## src/rtl/seq_gen_if.sv

```systemverilog
// seq_gen_if: control and serial-output bundle for the seq_gen pattern transmitter.
//   master: the controller side. It drives start, pattern_i, repeat_i, gap_i and abort,
//           and it receives the serial line and the status signals.
//   slave : the seq_gen side. It receives the request fields and drives
//           out, out_valid, frame_start, busy and done.
interface seq_gen_if #(
  parameter int PAT_W = 4,
  parameter int CNT_W = 8,
  parameter int GAP_W = 4
);
  logic             start;
  logic [PAT_W-1:0] pattern_i;
  logic [CNT_W-1:0] repeat_i;
  logic [GAP_W-1:0] gap_i;
  logic             abort;
  logic             out;
  logic             out_valid;
  logic             frame_start;
  logic             busy;
  logic             done;

  modport master (
    output start, pattern_i, repeat_i, gap_i, abort,
    input  out, out_valid, frame_start, busy, done
  );

  modport slave (
    input  start, pattern_i, repeat_i, gap_i, abort,
    output out, out_valid, frame_start, busy, done
  );
endinterface

```

## src/rtl/seq_gen.sv

```systemverilog
// seq_gen: serial pattern transmitter. It sends a PAT_W-bit pattern MSB-first,
// one bit per clock, and repeats it R = max(repeat_i,1) times. Each repetition
// after the first is preceded by gap_i idle zero bits.
// Ports:
//   clk - rising-edge clock
//   rst - asynchronous active-high reset
//   bus - seq_gen_if.slave. It carries these signals:
//         inputs : start, pattern_i, repeat_i, gap_i, abort
//         outputs: out, out_valid, frame_start, busy, done
// Every output is registered. The next-output values are produced together
// with the next state.
module seq_gen #(
  parameter int PAT_W = 4,
  parameter int CNT_W = 8,
  parameter int GAP_W = 4
) (
  input logic    clk,
  input logic    rst,
  seq_gen_if.slave bus
);

  localparam int BC_W = (PAT_W > 2) ? $clog2(PAT_W) : 1;
  localparam logic [BC_W-1:0] LAST_BIT = BC_W'(PAT_W - 1);

  typedef enum logic [1:0] {IDLE, SEND, GAP} state_t;

  state_t           state, state_n;
  logic [PAT_W-1:0] shreg, shreg_n;     // bits of the current frame still to be sent
  logic [PAT_W-1:0] pat_lat, pat_lat_n;
  logic [GAP_W-1:0] gap_lat, gap_lat_n;
  logic [BC_W-1:0]  bit_cnt, bit_cnt_n; // index of the bit currently on out
  logic [CNT_W-1:0] rep_cnt, rep_cnt_n; // repetitions left, including the current one
  logic [GAP_W-1:0] gap_cnt, gap_cnt_n; // gap cycles left, including the current one

  logic out_r, out_n;
  logic vld_r, vld_n;
  logic fs_r, fs_n;
  logic busy_r, busy_n;
  logic done_r, done_n;

  // Set on any cycle whose next output is the MSB of a new frame.
  logic             reload;
  logic [PAT_W-1:0] pat_src;

  always_ff @(posedge clk or posedge rst) begin
    if (rst) begin
      state   <= IDLE;
      shreg   <= '0;
      pat_lat <= '0;
      gap_lat <= '0;
      bit_cnt <= '0;
      rep_cnt <= '0;
      gap_cnt <= '0;
      out_r   <= 1'b0;
      vld_r   <= 1'b0;
      fs_r    <= 1'b0;
      busy_r  <= 1'b0;
      done_r  <= 1'b0;
    end else begin
      state   <= state_n;
      shreg   <= shreg_n;
      pat_lat <= pat_lat_n;
      gap_lat <= gap_lat_n;
      bit_cnt <= bit_cnt_n;
      rep_cnt <= rep_cnt_n;
      gap_cnt <= gap_cnt_n;
      out_r   <= out_n;
      vld_r   <= vld_n;
      fs_r    <= fs_n;
      busy_r  <= busy_n;
      done_r  <= done_n;
    end
  end

  always_comb begin
    state_n   = state;
    shreg_n   = shreg;
    pat_lat_n = pat_lat;
    gap_lat_n = gap_lat;
    bit_cnt_n = bit_cnt;
    rep_cnt_n = rep_cnt;
    gap_cnt_n = gap_cnt;
    out_n     = 1'b0;
    vld_n     = 1'b0;
    fs_n      = 1'b0;
    busy_n    = 1'b0;
    done_n    = 1'b0;
    reload    = 1'b0;
    pat_src   = pat_lat;

    case (state)
      IDLE: begin
        // When abort and start arrive together, abort wins and the start is dropped.
        if (bus.start && !bus.abort) begin
          state_n   = SEND;
          pat_lat_n = bus.pattern_i;
          gap_lat_n = bus.gap_i;
          rep_cnt_n = (bus.repeat_i == '0) ? CNT_W'(1) : bus.repeat_i;
          pat_src   = bus.pattern_i;
          reload    = 1'b1;
        end
      end

      SEND: begin
        if (bus.abort) begin
          state_n = IDLE;
        end else if (bit_cnt == LAST_BIT) begin
          rep_cnt_n = rep_cnt - CNT_W'(1);
          if (rep_cnt == CNT_W'(1)) begin
            state_n = IDLE;
            done_n  = 1'b1;
          end else if (gap_lat != '0) begin
            state_n   = GAP;
            gap_cnt_n = gap_lat;
            busy_n    = 1'b1;
          end else begin
            reload = 1'b1;
          end
        end else begin
          out_n     = shreg[PAT_W-1];
          shreg_n   = {shreg[PAT_W-2:0], 1'b0};
          bit_cnt_n = bit_cnt + BC_W'(1);
          vld_n     = 1'b1;
          busy_n    = 1'b1;
        end
      end

      GAP: begin
        if (bus.abort) begin
          state_n = IDLE;
        end else if (gap_cnt == GAP_W'(1)) begin
          state_n = SEND;
          reload  = 1'b1;
        end else begin
          gap_cnt_n = gap_cnt - GAP_W'(1);
          busy_n    = 1'b1;
        end
      end

      default: state_n = IDLE;
    endcase

    // Start a frame. The MSB goes straight to out, and the remaining bits are queued.
    if (reload) begin
      out_n     = pat_src[PAT_W-1];
      shreg_n   = {pat_src[PAT_W-2:0], 1'b0};
      bit_cnt_n = '0;
      vld_n     = 1'b1;
      fs_n      = 1'b1;
      busy_n    = 1'b1;
    end
  end

  assign bus.out         = out_r;
  assign bus.out_valid   = vld_r;
  assign bus.frame_start = fs_r;
  assign bus.busy        = busy_r;
  assign bus.done        = done_r;

endmodule

```

## src/flat_wrapper.sv

```systemverilog
// flat-port wrapper written by rule: the top's interface ports become plain ports
module seq_gen_flat 
#(
  parameter int PAT_W = 4,
  parameter int CNT_W = 8,
  parameter int GAP_W = 4
)
  (clk, rst, bus_start, bus_pattern_i, bus_repeat_i, bus_gap_i, bus_abort, bus_out, bus_out_valid, bus_frame_start, bus_busy, bus_done);
  seq_gen_if #(.PAT_W(PAT_W), .CNT_W(CNT_W), .GAP_W(GAP_W)) bus_i ();
  input logic clk;
  input logic rst;
  input wire logic [$bits(bus_i.start)-1:0] bus_start;
  input wire logic [$bits(bus_i.pattern_i)-1:0] bus_pattern_i;
  input wire logic [$bits(bus_i.repeat_i)-1:0] bus_repeat_i;
  input wire logic [$bits(bus_i.gap_i)-1:0] bus_gap_i;
  input wire logic [$bits(bus_i.abort)-1:0] bus_abort;
  output wire logic [$bits(bus_i.out)-1:0] bus_out;
  output wire logic [$bits(bus_i.out_valid)-1:0] bus_out_valid;
  output wire logic [$bits(bus_i.frame_start)-1:0] bus_frame_start;
  output wire logic [$bits(bus_i.busy)-1:0] bus_busy;
  output wire logic [$bits(bus_i.done)-1:0] bus_done;
  assign bus_i.start = bus_start;
  assign bus_i.pattern_i = bus_pattern_i;
  assign bus_i.repeat_i = bus_repeat_i;
  assign bus_i.gap_i = bus_gap_i;
  assign bus_i.abort = bus_abort;
  assign bus_out = bus_i.out;
  assign bus_out_valid = bus_i.out_valid;
  assign bus_frame_start = bus_i.frame_start;
  assign bus_busy = bus_i.busy;
  assign bus_done = bus_i.done;
  seq_gen #(.PAT_W(PAT_W), .CNT_W(CNT_W), .GAP_W(GAP_W)) u_core (.clk(clk), .rst(rst), .bus(bus_i));
endmodule
```

## config.mk

```make
export PLATFORM = asap7
export DESIGN_NAME = seq_gen_flat
export DESIGN_NICKNAME = d
export VERILOG_FILES = /design/src/rtl/seq_gen_if.sv /design/src/rtl/seq_gen.sv /design/src/flat_wrapper.sv
export SDC_FILE = /design/constraint.sdc
export NUM_CORES = 1
export LEC_CHECK = 0
export ABC_AREA = 1
export BUFFER_PORTS_ARGS = -buffer_cell BUFx2_ASAP7_75t_R
export CORE_MARGIN = 1.5
export CORE_UTILIZATION = 40
export CORNER = TC
export CTS_CLUSTER_DIAMETER = 8
export DETAILED_ROUTE_END_ITERATION = 7
export GPL_TIMING_DRIVEN = 0
export SLEW_MARGIN = 30
export SYNTH_ARGS = -nofsm -noshare
export SYNTH_HDL_FRONTEND = slang
export SYNTH_SLANG_ARGS = --single-unit
```

## constraint.sdc

```tcl
# times in ps, capacitances in fF
create_clock -name clk -period 440 [get_ports clk]
set_clock_uncertainty 10 [all_clocks]
set_input_delay 0 -clock clk [delete_from_list [all_inputs] [get_ports clk]]
set_output_delay 0 -clock clk [all_outputs]
set_load 1 [all_outputs]
```

==> results.md, run 1 <==
- Compound-cell area share of the yosys netlist: 19.02%
- Final worst slack: 112.2 ps
- Xor/xnor share of the synthesized area: 1.116%
- Via-to-Cell Ratio: 5.687
- Final Hold Fails: 0
- Most common cell after layout, fill and taps aside: BUFx2
- Mapped Avg Cell Area: 0.1350 sq um
- Tot GR Track Use: 5.166%
- Post-CTS Setup Bufs: 0
- Crit path max fanout: 9
- Resize count post-CTS: 0
- CTS clock-pin slew for the worst setup and hold paths: 30 ps
- Overflow after GRT: 0
- Yosys warns: 1
- CTS tree: built
- Largest family of logic cells by synthesized area: simple AND/OR/NAND/NOR gates
- LEAKAGE: 24.35 nW
- Slew headroom: 55.30%
- Clk Latency, worst-skew pair: 51 ps
- Core area: 68.23 sq um
- RSZ-0062 raised after global routing: no
- Syn Inst Count: 213
- Die Y: 11.48 um
- Main flop type after synthesis: DFFASRHQNx1
- Routed vias: 2144
- Simple-Gate Fraction of Synth Area: 31.54%
- Number of max-cap violations: 0
- DRT Wirelength: 533 um
- Nature of the critical path startpoint: register
- FF-to-FF End: u_core.rep_cnt[1]
- Most frequent cells in the layout: BUFx2, DFFASRHQNx1, TIEHIx1, INVx1, NOR2x1
- Clock sink total: 32
- Share of post-route cells with drive strength above 1: 34.07%
- Register bit total from synthesis: 32
- Post-Place Setup Slack: 134.1 ps
- RD Place Congestion: 0.5027
- Worst r2r src: u_core.state[0]
- Global-route wire length before repair: 907 um
- DRT Pass-1 Iters: 2
- Post-synth ARST share: 100.0%
- M3 wire length: 248 um
- Vias in the first global route: 2057
- Filler instances: 407
- Crit. End Element: register
- # IOs: 25
- Seq/Total Area, Yosys: 42.19%
- # DRC: 0
- Layout Area Growth over Synthesis: 30.07%
- Max IR drop VDD: 2093 uV
- Adder-Cell Fraction of Synth Area: 0%
- Final TNS setup: 0 ps
- Nets@finish: 337
- Slew @ Worst Pin: 143.1 ps
- Fmax: 3050 MHz
- Port bufs: 24
- Worst R2R Path Depth: 9
- Post-Syn Area: 28.75 sq um
- Clk buf depth: 2
- Inserted Clock Buffers: 5
- Starting Density: 42.14%
- R2r setup slk: 112 ps
- Routed WL per cell: 1.414 um
- HP Class: in2async
- Slew Viols, Final: 0
- Status: finished, final reports clean
- Antenna-violating nets left: 0
- Largest net degree at the start of global routing: 33
- Setup violations, final: 0
- Clock root buffer: BUFx2
- # rows: 30
- Initial drt markers: 65
- Die width: 11.48 um
- CP required: 461 ps
- Pwr/cell area: 12200 nW/um^2
- Period utilization: 74.51%
- CTS Hold Buffers Added: 42
- Worst hold slack: 2.024 ps
- Clock period minus worst slack: 327.8 ps
- Arrival @ worst endpoint: 349 ps
- Post-synth cell types: 27
- Diode count: 0
- DRT M2 WL: 226 um
- Die Area: 131.7 sq um
- WL M4: 25 um
- Critical Path Start: u_core.state[0]
- Dpl hpwl: 393.2 um
- CTS H-Tree Depth: 2
- Crit path kind: reg2reg
[logic make-up after synthesis]
family	Yosys count
AO/OA/AOI/OAI	51
XOR/XNOR	2
buffers and inverters	34
flip-flops	32
other	1
AND/OR/NAND/NOR	93
[power by group]
part | leakage, nW | switching (W) | internal (W)
Clock | 0.819 | 0.0000274 | 0.0000267
Sequential | 5.44 | 0.0000388 | 0.000135
Combinational | 18.1 | 0.000122 | 0.000107
[through the flow]
stage / area [sq um] / power (W) / instances / utilization [%]
floorplan: 30.11 / 0.0003620 / 244 / -
global placement: 33.61 / 0.0003889 / 328 / 49.25
detailed placement: 33.62 / 0.0003898 / 328 / 49.27
CTS: 37.40 / 0.0004586 / 377 / 54.81
global route: 37.40 / 0.0004752 / 377 / 54.81
finish: 37.40 / 0.0004562 / 377 / 54.81
[metal layers]
metal	up-vias	track usage, %	share of wire, %
M1	861	-	-
M2	1191	11.45	42
M3	68	9.900	47
M4	24	1.494	4.7
M5	0	2.435	6.0
M6	0	0	0
M7	-	0	0
[area by class of cell]
cell class	instances	area, sq um	share of cell area (%)
buffer	3	0.3062	0.8187
clock buffer	7	0.7144	1.910
inverter	31	1.429	3.821
multi-input combinational	146	14.86	39.73
sequential	32	12.13	32.44
tap	60	1.750	4.678
tie	32	1.400	3.743
timing repair buffer	66	4.811	12.87
[worst max path at each step]
stage | end | cells past startpoint
detailed placement | u_core.rep_cnt[1] | 8
global route | u_core.rep_cnt[1] | 9
floorplan | u_core.rep_cnt[1] | 8
CTS | u_core.rep_cnt[1] | 9
finish | u_core.rep_cnt[1] | 9
global placement | u_core.rep_cnt[1] | 8
[sequential cells by signal, summed over array words and instances, names as in the netlist]
signal and cells:
u_core.bit_cnt 2, u_core.bus.out 1, u_core.bus.done 1, u_core.state 2, u_core.rep_cnt 8, u_core.pat_lat 4
u_core.bus.out_valid 1, u_core.gap_lat 4, u_core.gap_cnt 4, u_core.bus.frame_start 1, u_core.shreg 3, u_core.bus.busy 1
[cell usage after synthesis (3+ instances only)]
master	instances	share of area (%)
NOR2x2	3	1.5
OAI21x1	15	6.1
INVx1	29	4.4
NAND2x1	25	7.6
NOR2x1	28	8.5
AND2x2	9	2.7
AND3x1	5	1.5
OAI22x1	3	1.5
OR4x1	3	1.1
AND4x1	4	1.4
OA21x2	8	2.8
OR3x1	4	1.2
NAND2x2	4	2.0
AOI21x1	8	3.2
DFFASRHQNx1	32	42
AO21x1	16	4.9
NAND3x1	5	2.8
[critical path, cell delays in order, from the launching register on]
cell and delay (ps):
DFFASRHQNx1 86, INVx4 24, NAND2x2 26, NOR2x2 23, NAND2x1 23, NAND2x2 34, OA21x2 34, OAI21x1 12
BUFx2 24, OAI21x1 7
No activity file was read; power rests on OpenSTA's default activity.
==> run 2: changes to the inputs <==
==> constraint.sdc (replaced) <==
# times in ps, capacitances in fF
create_clock -name clk -period 269 [get_ports clk]
set_clock_uncertainty 10 [all_clocks]
set_input_delay 0 -clock clk [delete_from_list [all_inputs] [get_ports clk]]
set_output_delay 0 -clock clk [all_outputs]
set_load 1 [all_outputs]
==> run 2 against run 1 <==
The run now ends with hold timing, setup timing unresolved. Critical endpoint is now u_core.shreg[1]. Wire length grew 6.6%. Final cell count up 6.9%. Largest power group unchanged. Sequential share of layout area decreased by 2.1 points. Non-clock buffer count rose by 24. First-iteration DRC count decreased by 52%. Fmax up 19%. Count of clock-buffer cells in the layout unchanged. Register-to-register slack worse by 120 ps. Design area is 7.1% higher. Core utilization grew 3.9 points.
==> results.md, run 2 (synthesized netlist as in run 1, its figures left out) <==
- Core area: 68.23 sq um (unchanged)
- CTS H-Tree Depth: 2 (unchanged)
- Period utilization: 102.1% (+28 points)
- Largest stage delay, worst path: 78 ps (-8 ps)
- Critical-path top delay cell: DFFASRHQNx1
- Final Hold Fails: 2 (+2)
- # DRC: 0 (unchanged)
- DRT Wirelength: 568 um (+6.6%)
- Worst R2R Path Depth: 8 (-1)
- CP Cell Sequence: BUFx3, NAND2x2, OR3x1, BUFx6f, OAI21x1, AOI21x1, NAND2x2, OAI21x1
- Final worst slack: -5.589 ps (-117.7 ps)
- Nature of the critical path startpoint: register
- Design Area, Final: 40.04 sq um (+7.1%)
- Clock root buffer: BUFx2
- Inserted Clock Buffers: 5 (unchanged)
- Slew headroom: 55.30% (about the same)
- Number of max-cap violations: 0 (unchanged)
- Layout Area Growth over Synthesis: 39.25%
- Clock sink total: 32 (unchanged)
- Die Y: 11.48 um (unchanged)
- Tot GR Track Use: 5.472% (+0.31 points)
- Port bufs: 24 (unchanged)
- CTS tree: built
- Diode count: 0 (unchanged)
- Worst Setup EP: u_core.shreg[1]
- Clk buf depth: 2 (unchanged)
- Largest Register: u_core.rep_cnt
- FF-to-FF End: u_core.shreg[1]
- Starting Density: 42.14% (unchanged)
- Setup violations, final: 7 (+7)
- Max reg flops: 8 (unchanged)
- Critical Path Start: u_core.state[0]
- Crit. End Element: register
- Status: finished, violations left
- Fmax: 3642 MHz (+19%)
- Slew @ Worst Pin: 143.0 ps (-0.02170 ps)
- Clock period minus worst slack: 274.6 ps (-53.26 ps)
- Die width: 11.48 um (unchanged)
- Worst hold slack: -1.676 ps (-3.700 ps)
- Max IR drop VDD: 3951 uV (+89%)
- Share of post-route cells with drive strength above 1: 40.82% (+6.7 points)
- LEAKAGE: 28.22 nW (+16%)
- Vias in the first global route: 2123 (+3.2%)
- Post-Place Setup Slack: -37.51 ps (-171.6 ps)
- Failing checks: hold timing, setup timing
- Placed Area: 33.68 sq um (+0.17%)
- Hold depth: 4
- Dpl hpwl: 397.1 um (+0.99%)
- # IOs: 25 (unchanged)
- Routed WL per cell: 1.409 um (-0.31%)
- Filler instances: 412 (+1.2%)
- Crit path max fanout: 7 (-2)
- CP required: 292 ps (-169 ps)
- Antenna-violating nets left: 0 (unchanged)
- Slew Viols, Final: 0 (unchanged)
- CTS clock-pin slew for the worst setup and hold paths: 34 ps (+4 ps)
- RSZ-0062 raised after global routing: yes
- Overflow after GRT: 0 (unchanged)
- Crit path kind: reg2reg
- Global-route wire length before repair: 950 um (+4.7%)
- Die Area: 131.7 sq um (unchanged)
- HP Start: bus_start
- Nets@finish: 362 (+7.4%)
- DRT Pass-1 Iters: 2 (unchanged)
- Routed vias: 2202 (+2.7%)
- Most common cell after layout, fill and taps aside: BUFx2
- HP Class: in2reg
- Pwr/cell area: 20350 nW/um^2 (+67%)
- # rows: 30 (unchanged)
- Arrival @ worst endpoint: 298 ps (-51 ps)
- Worst r2r src: u_core.state[0]
- Initial drt markers: 31 (-52%)
- Clk Latency, worst-skew pair: 53 ps (+2 ps)
- Most frequent cells in the layout: BUFx2, DFFASRHQNx1, TIEHIx1, NOR2x1, INVx1
- Via-to-Cell Ratio: 5.464 (-3.9%)
- RD Place Congestion: 0.5370 (+6.8%)
- Largest net degree at the start of global routing: 33 (unchanged)
- R2r setup slk: -6 ps (-118 ps)
-- run 2: cell types whose count changed in the layout (fill, tap and decap cells not counted) --
cell,previous run,this run
INVx1,28,26
BUFx6f,1,3
BUFx3,1,22
NAND2x1,25,22
INVx2,2,4
AND4x2,0,1
BUFx2,72,73
INVx3,0,1
AND4x1,4,3
NAND2x2,4,8
-- run 2: report_power, final --
group	leakage, nW	internal [W]	total (W)	switching [W]
Combinational	21.9	0.000220	0.000445	0.000225
Sequential	5.44	0.000220	0.000273	0.0000533
Clock	0.895	0.0000452	0.0000967	0.0000515
-- run 2: metrics by stage --
| step | TNS (ps) | total power [W] | std cells | utilization, % | hold WS [ps] |
|---|---|---|---|---|---|
| 2_1_floorplan | -55.05 | 0.0005924 | 244 | - | -4.250 |
| 3_3_place_gp | -320.5 | 0.0006366 | 328 | 49.34 | 14.76 |
| 3_5_place_dp | -327.7 | 0.0006385 | 328 | 49.36 | 14.71 |
| 4_1_cts | -8.183 | 0.0007868 | 394 | 57.14 | 0.04807 |
| 5_1_grt | -94.58 | 0.0008491 | 403 | 58.68 | 0.3039 |
| 6_report | -20.35 | 0.0008147 | 403 | 58.68 | -1.676 |
-- run 2: repair_timing --
item,CTS,global route
gates cloned,1,0
endpoints found under the hold margin,53,0
hold buffers,43,0
setup buffers,14,9
gates resized for setup,2,5
setup endpoints to repair,19,14
pin swaps,6,6
-- run 2: layout make-up --
class / instances / area, sq um / area share, %
clock buffers: 7 / 0.7144 / 1.784
multi-input cells: 147 / 15.19 / 37.95
tie cells: 32 / 1.400 / 3.496
flip-flops and latches: 32 / 12.13 / 30.30
repair buffers: 90 / 6.955 / 17.37
well taps: 60 / 1.750 / 4.370
clock inverters: 1 / 0.07290 / 0.1821
inverters: 31 / 1.458 / 3.642
plain buffers: 3 / 0.3645 / 0.9104
-- run 2: critical path, delay by kind of cell, from the launching register on --
family | cells | cell delay [ps]
compound gates | 3 | 66
buf+inv | 2 | 52
flops | 1 | 78
simple gates | 3 | 48
-- run 2: routing by layer --
layer  GRT usage (%)  wire (um)
M7                 0          0
M6                 0          0
M5             1.942         20
M4             1.584         30
M3             10.54        273
M2             12.60        243
-- run 2: how the worst min path moves through the flow --
stage	end
2_1_floorplan	u_core.rep_cnt[1]
5_1_grt	u_core.bus.frame_start
6_report	u_core.bus.frame_start
4_1_cts	u_core.bus.frame_start
3_5_place_dp	u_core.gap_lat[3]
3_3_place_gp	u_core.gap_lat[1]
==> run 3: changes to the inputs <==
--- a/config.mk
+++ b/config.mk
@@ -7,12 +7,14 @@
 export LEC_CHECK = 0
 export ABC_AREA = 1
 export BUFFER_PORTS_ARGS = -buffer_cell BUFx2_ASAP7_75t_R
+export CORE_ASPECT_RATIO = 0.8
 export CORE_MARGIN = 1.5
-export CORE_UTILIZATION = 40
+export CORE_UTILIZATION = 50
 export CORNER = TC
 export CTS_CLUSTER_DIAMETER = 8
 export DETAILED_ROUTE_END_ITERATION = 7
 export GPL_TIMING_DRIVEN = 0
+export PLACE_DENSITY = 0.74
 export SLEW_MARGIN = 30
 export SYNTH_ARGS = -nofsm -noshare
 export SYNTH_HDL_FRONTEND = slang
==> run 3 against run 2 <==
Wire length shrank 4.4%. Die area down 15%. The run ends with setup timing unresolved. Fmax increased by 0.56%. Via count rose by 1.1%. Critical endpoint is now u_core.bus.out. Sequential cell count unchanged. Design area down 2.9%. Non-clock buffer count fell by 6. Worst setup slack improved by 1.5 ps. Sequential power hardly changed. Total power is 2.8% lower. Clock power decreased by 9.9%. Combinational power fell by 4%.
==> results.md, run 3 (synthesized netlist as in run 1, its figures left out) <==
- Status: finished, violations left
- Failing checks: setup timing
- # DRC: 0 (unchanged)
- Dpl hpwl: 386.4 um (-2.7%)
- Initial drt markers: 47 (+52%)
- Core area: 54.59 sq um (-20%)
- RSZ-0062 raised after global routing: yes
- Crit. End Element: register
- Clock sink total: 32 (unchanged)
- Max IR drop VDD: 4550 uV (+15%)
- Vias in the first global route: 2077 (-2.2%)
- Via-to-Cell Ratio: 5.799 (+6.1%)
- CP required: 293 ps (about the same)
- Slew headroom: 54.88% (-0.43 points)
- Clock root buffer: BUFx2
- Nature of the critical path startpoint: register
- Diode count: 0 (unchanged)
- Crit path max fanout: 7 (unchanged)
- Slew @ Worst Pin: 144.4 ps (+1.365 ps)
- Pwr/cell area: 20360 nW/um^2 (about the same)
- Slew Viols, Final: 0 (unchanged)
- Die Area: 112.3 sq um (-15%)
- Tot GR Track Use: 6.046% (+0.57 points)
- Final worst slack: -4.060 ps (+1.529 ps)
- Max Used Layer: M5
- Clk Latency, worst-skew pair: 50 ps (-3 ps)
- Largest Register: u_core.rep_cnt
- Number of max-cap violations: 0 (unchanged)
- DRT M2 WL: 215 um (-12%)
- Starting Density: 52.67% (+11 points)
- Max reg flops: 8 (unchanged)
- Crit path kind: reg2reg
- CTS tree: built
- DRT Pass-1 Iters: 3 (+1)
- Most common cell after layout, fill and taps aside: BUFx2
- Post-Place Setup Slack: -35.97 ps (+1.546 ps)
- Layout Area Growth over Synthesis: 35.24%
- Nets@finish: 356 (-1.7%)
- Period utilization: 101.5% (-0.57 points)
- Routed vias: 2227 (+1.1%)
- CTS clock-pin slew for the worst setup and hold paths: 28 ps (-5 ps)
- FF/Latch Area: 12.13 sq um (unchanged)
- Setup violations, final: 6 (-1)
- Routed WL per cell: 1.414 um (+0.33%)
- RD Place Congestion: 0.5230 (-2.6%)
- CTS H-Tree Depth: 2 (unchanged)
- Total power: 0.0007918 W (-2.8%)
- Antenna-violating nets left: 0 (unchanged)
- Clock period minus worst slack: 273.1 ps (-1.529 ps)
- Most frequent cells in the layout: BUFx2, DFFASRHQNx1, TIEHIx1, NOR2x1, INVx1
- Footprint of the multi-input gates: 15.02 sq um (-1.2%)
- DRT Wirelength: 543 um (-4.4%)
- Die Y: 9.782 um (-15%)
- # IOs: 25 (unchanged)
- Filler instances: 279 (-32%)
- M3 wire length: 256 um (-6.2%)
- Worst hold slack: 1.773 ps (+3.449 ps)
- LEAKAGE: 27.20 nW (-3.6%)
- # rows: 24 (-20%)
- Inserted Clock Buffers: 5 (unchanged)
- Port bufs: 24 (unchanged)
- Global-route wire length before repair: 910 um (-4.2%)
- Largest net degree at the start of global routing: 33 (unchanged)
- Share of post-route cells with drive strength above 1: 38.39% (-2.4 points)
- Fmax: 3662 MHz (+0.56%)
- HP Class: in2async
- Clk buf depth: 2 (unchanged)
- Final Hold Fails: 0 (-2)
- WL M4: 45 um (+50%)
- Die width: 11.48 um (unchanged)
- Arrival @ worst endpoint: 297 ps (about the same)
- Overflow after GRT: 0 (unchanged)
## run 3: cell types whose count changed in the layout (fill, tap and decap cells not counted), sizes merged
cell  before  now
BUF      100   94
INV       32   31
## run 3: through the flow
stage,setup TNS (ps),utilization [%],cell area (sq um),std cells
4_1_cts,-11.38,70.25,38.35,378
5_1_grt,-68.58,71.23,38.88,384
2_1_floorplan,-55.05,-,30.17,244
3_5_place_dp,-304.6,61.06,33.33,316
6_report,-9.564,71.23,38.88,384
3_3_place_gp,-286.8,61.03,33.32,316
## run 3: report_power, final
| group | total (W) | switching [W] | internal [W] | leakage (nW) |
|---|---|---|---|---|
| Combinational | 0.000429 | 0.000220 | 0.000209 | 20.9 |
| Sequential | 0.000275 | 0.0000549 | 0.000220 | 5.44 |
| Clock | 0.0000871 | 0.0000434 | 0.0000437 | 0.819 |
## run 3: final timing paths
kind                                  from                endpoint  slack, ps  depth (start not counted)
setup / recovery           u_core.state[0]          u_core.bus.out         -4                          8
hold / removal                         rst       u_core.rep_cnt[1]          2                          4
setup reg to reg           u_core.state[0]          u_core.bus.out         -4                          8
hold reg to reg            u_core.shreg[3]          u_core.bus.out         45                          1
max in group asynchronous              rst       u_core.bit_cnt[0]        210                          4
min in group clk                 bus_start  u_core.bus.frame_start          4                          4
## run 3: per-layer routing
| metal | track usage (%) | up-vias |
|---|---|---|
| M6 | 0 | 0 |
| M1 | - | 900 |
| M2 | 14.18 | 1176 |
| M5 | 2.046 | 0 |
| M3 | 11.36 | 124 |
| M7 | 0 | - |
| M4 | 1.924 | 27 |
## run 3: cell type report
class,instances,area share [%]
buffer,3,0.9749
clock buffer,7,1.837
inverter,31,3.712
multi-input combinational,147,38.62
sequential,32,31.20
tap,48,3.600
tie,32,3.600
timing repair buffer,84,16.46
## run 3: critical path, stage by stage, from the launching register on
cell and delay [ps]:
DFFASRHQNx1 74, BUFx3 29, NAND2x2 9, OR3x1 29, BUFx6f 23, OAI21x1 12
AOI21x1 26, BUFx3 30, OAI22x1 12
## run 3: repair_timing
action,in CTS,in global routing
hold endpoints to repair,53,0
gates cloned,1,0
setup endpoints to repair,19,15
pin swaps,8,7
setup buffers,13,6
resized for setup,3,1
hold buffers,41,0
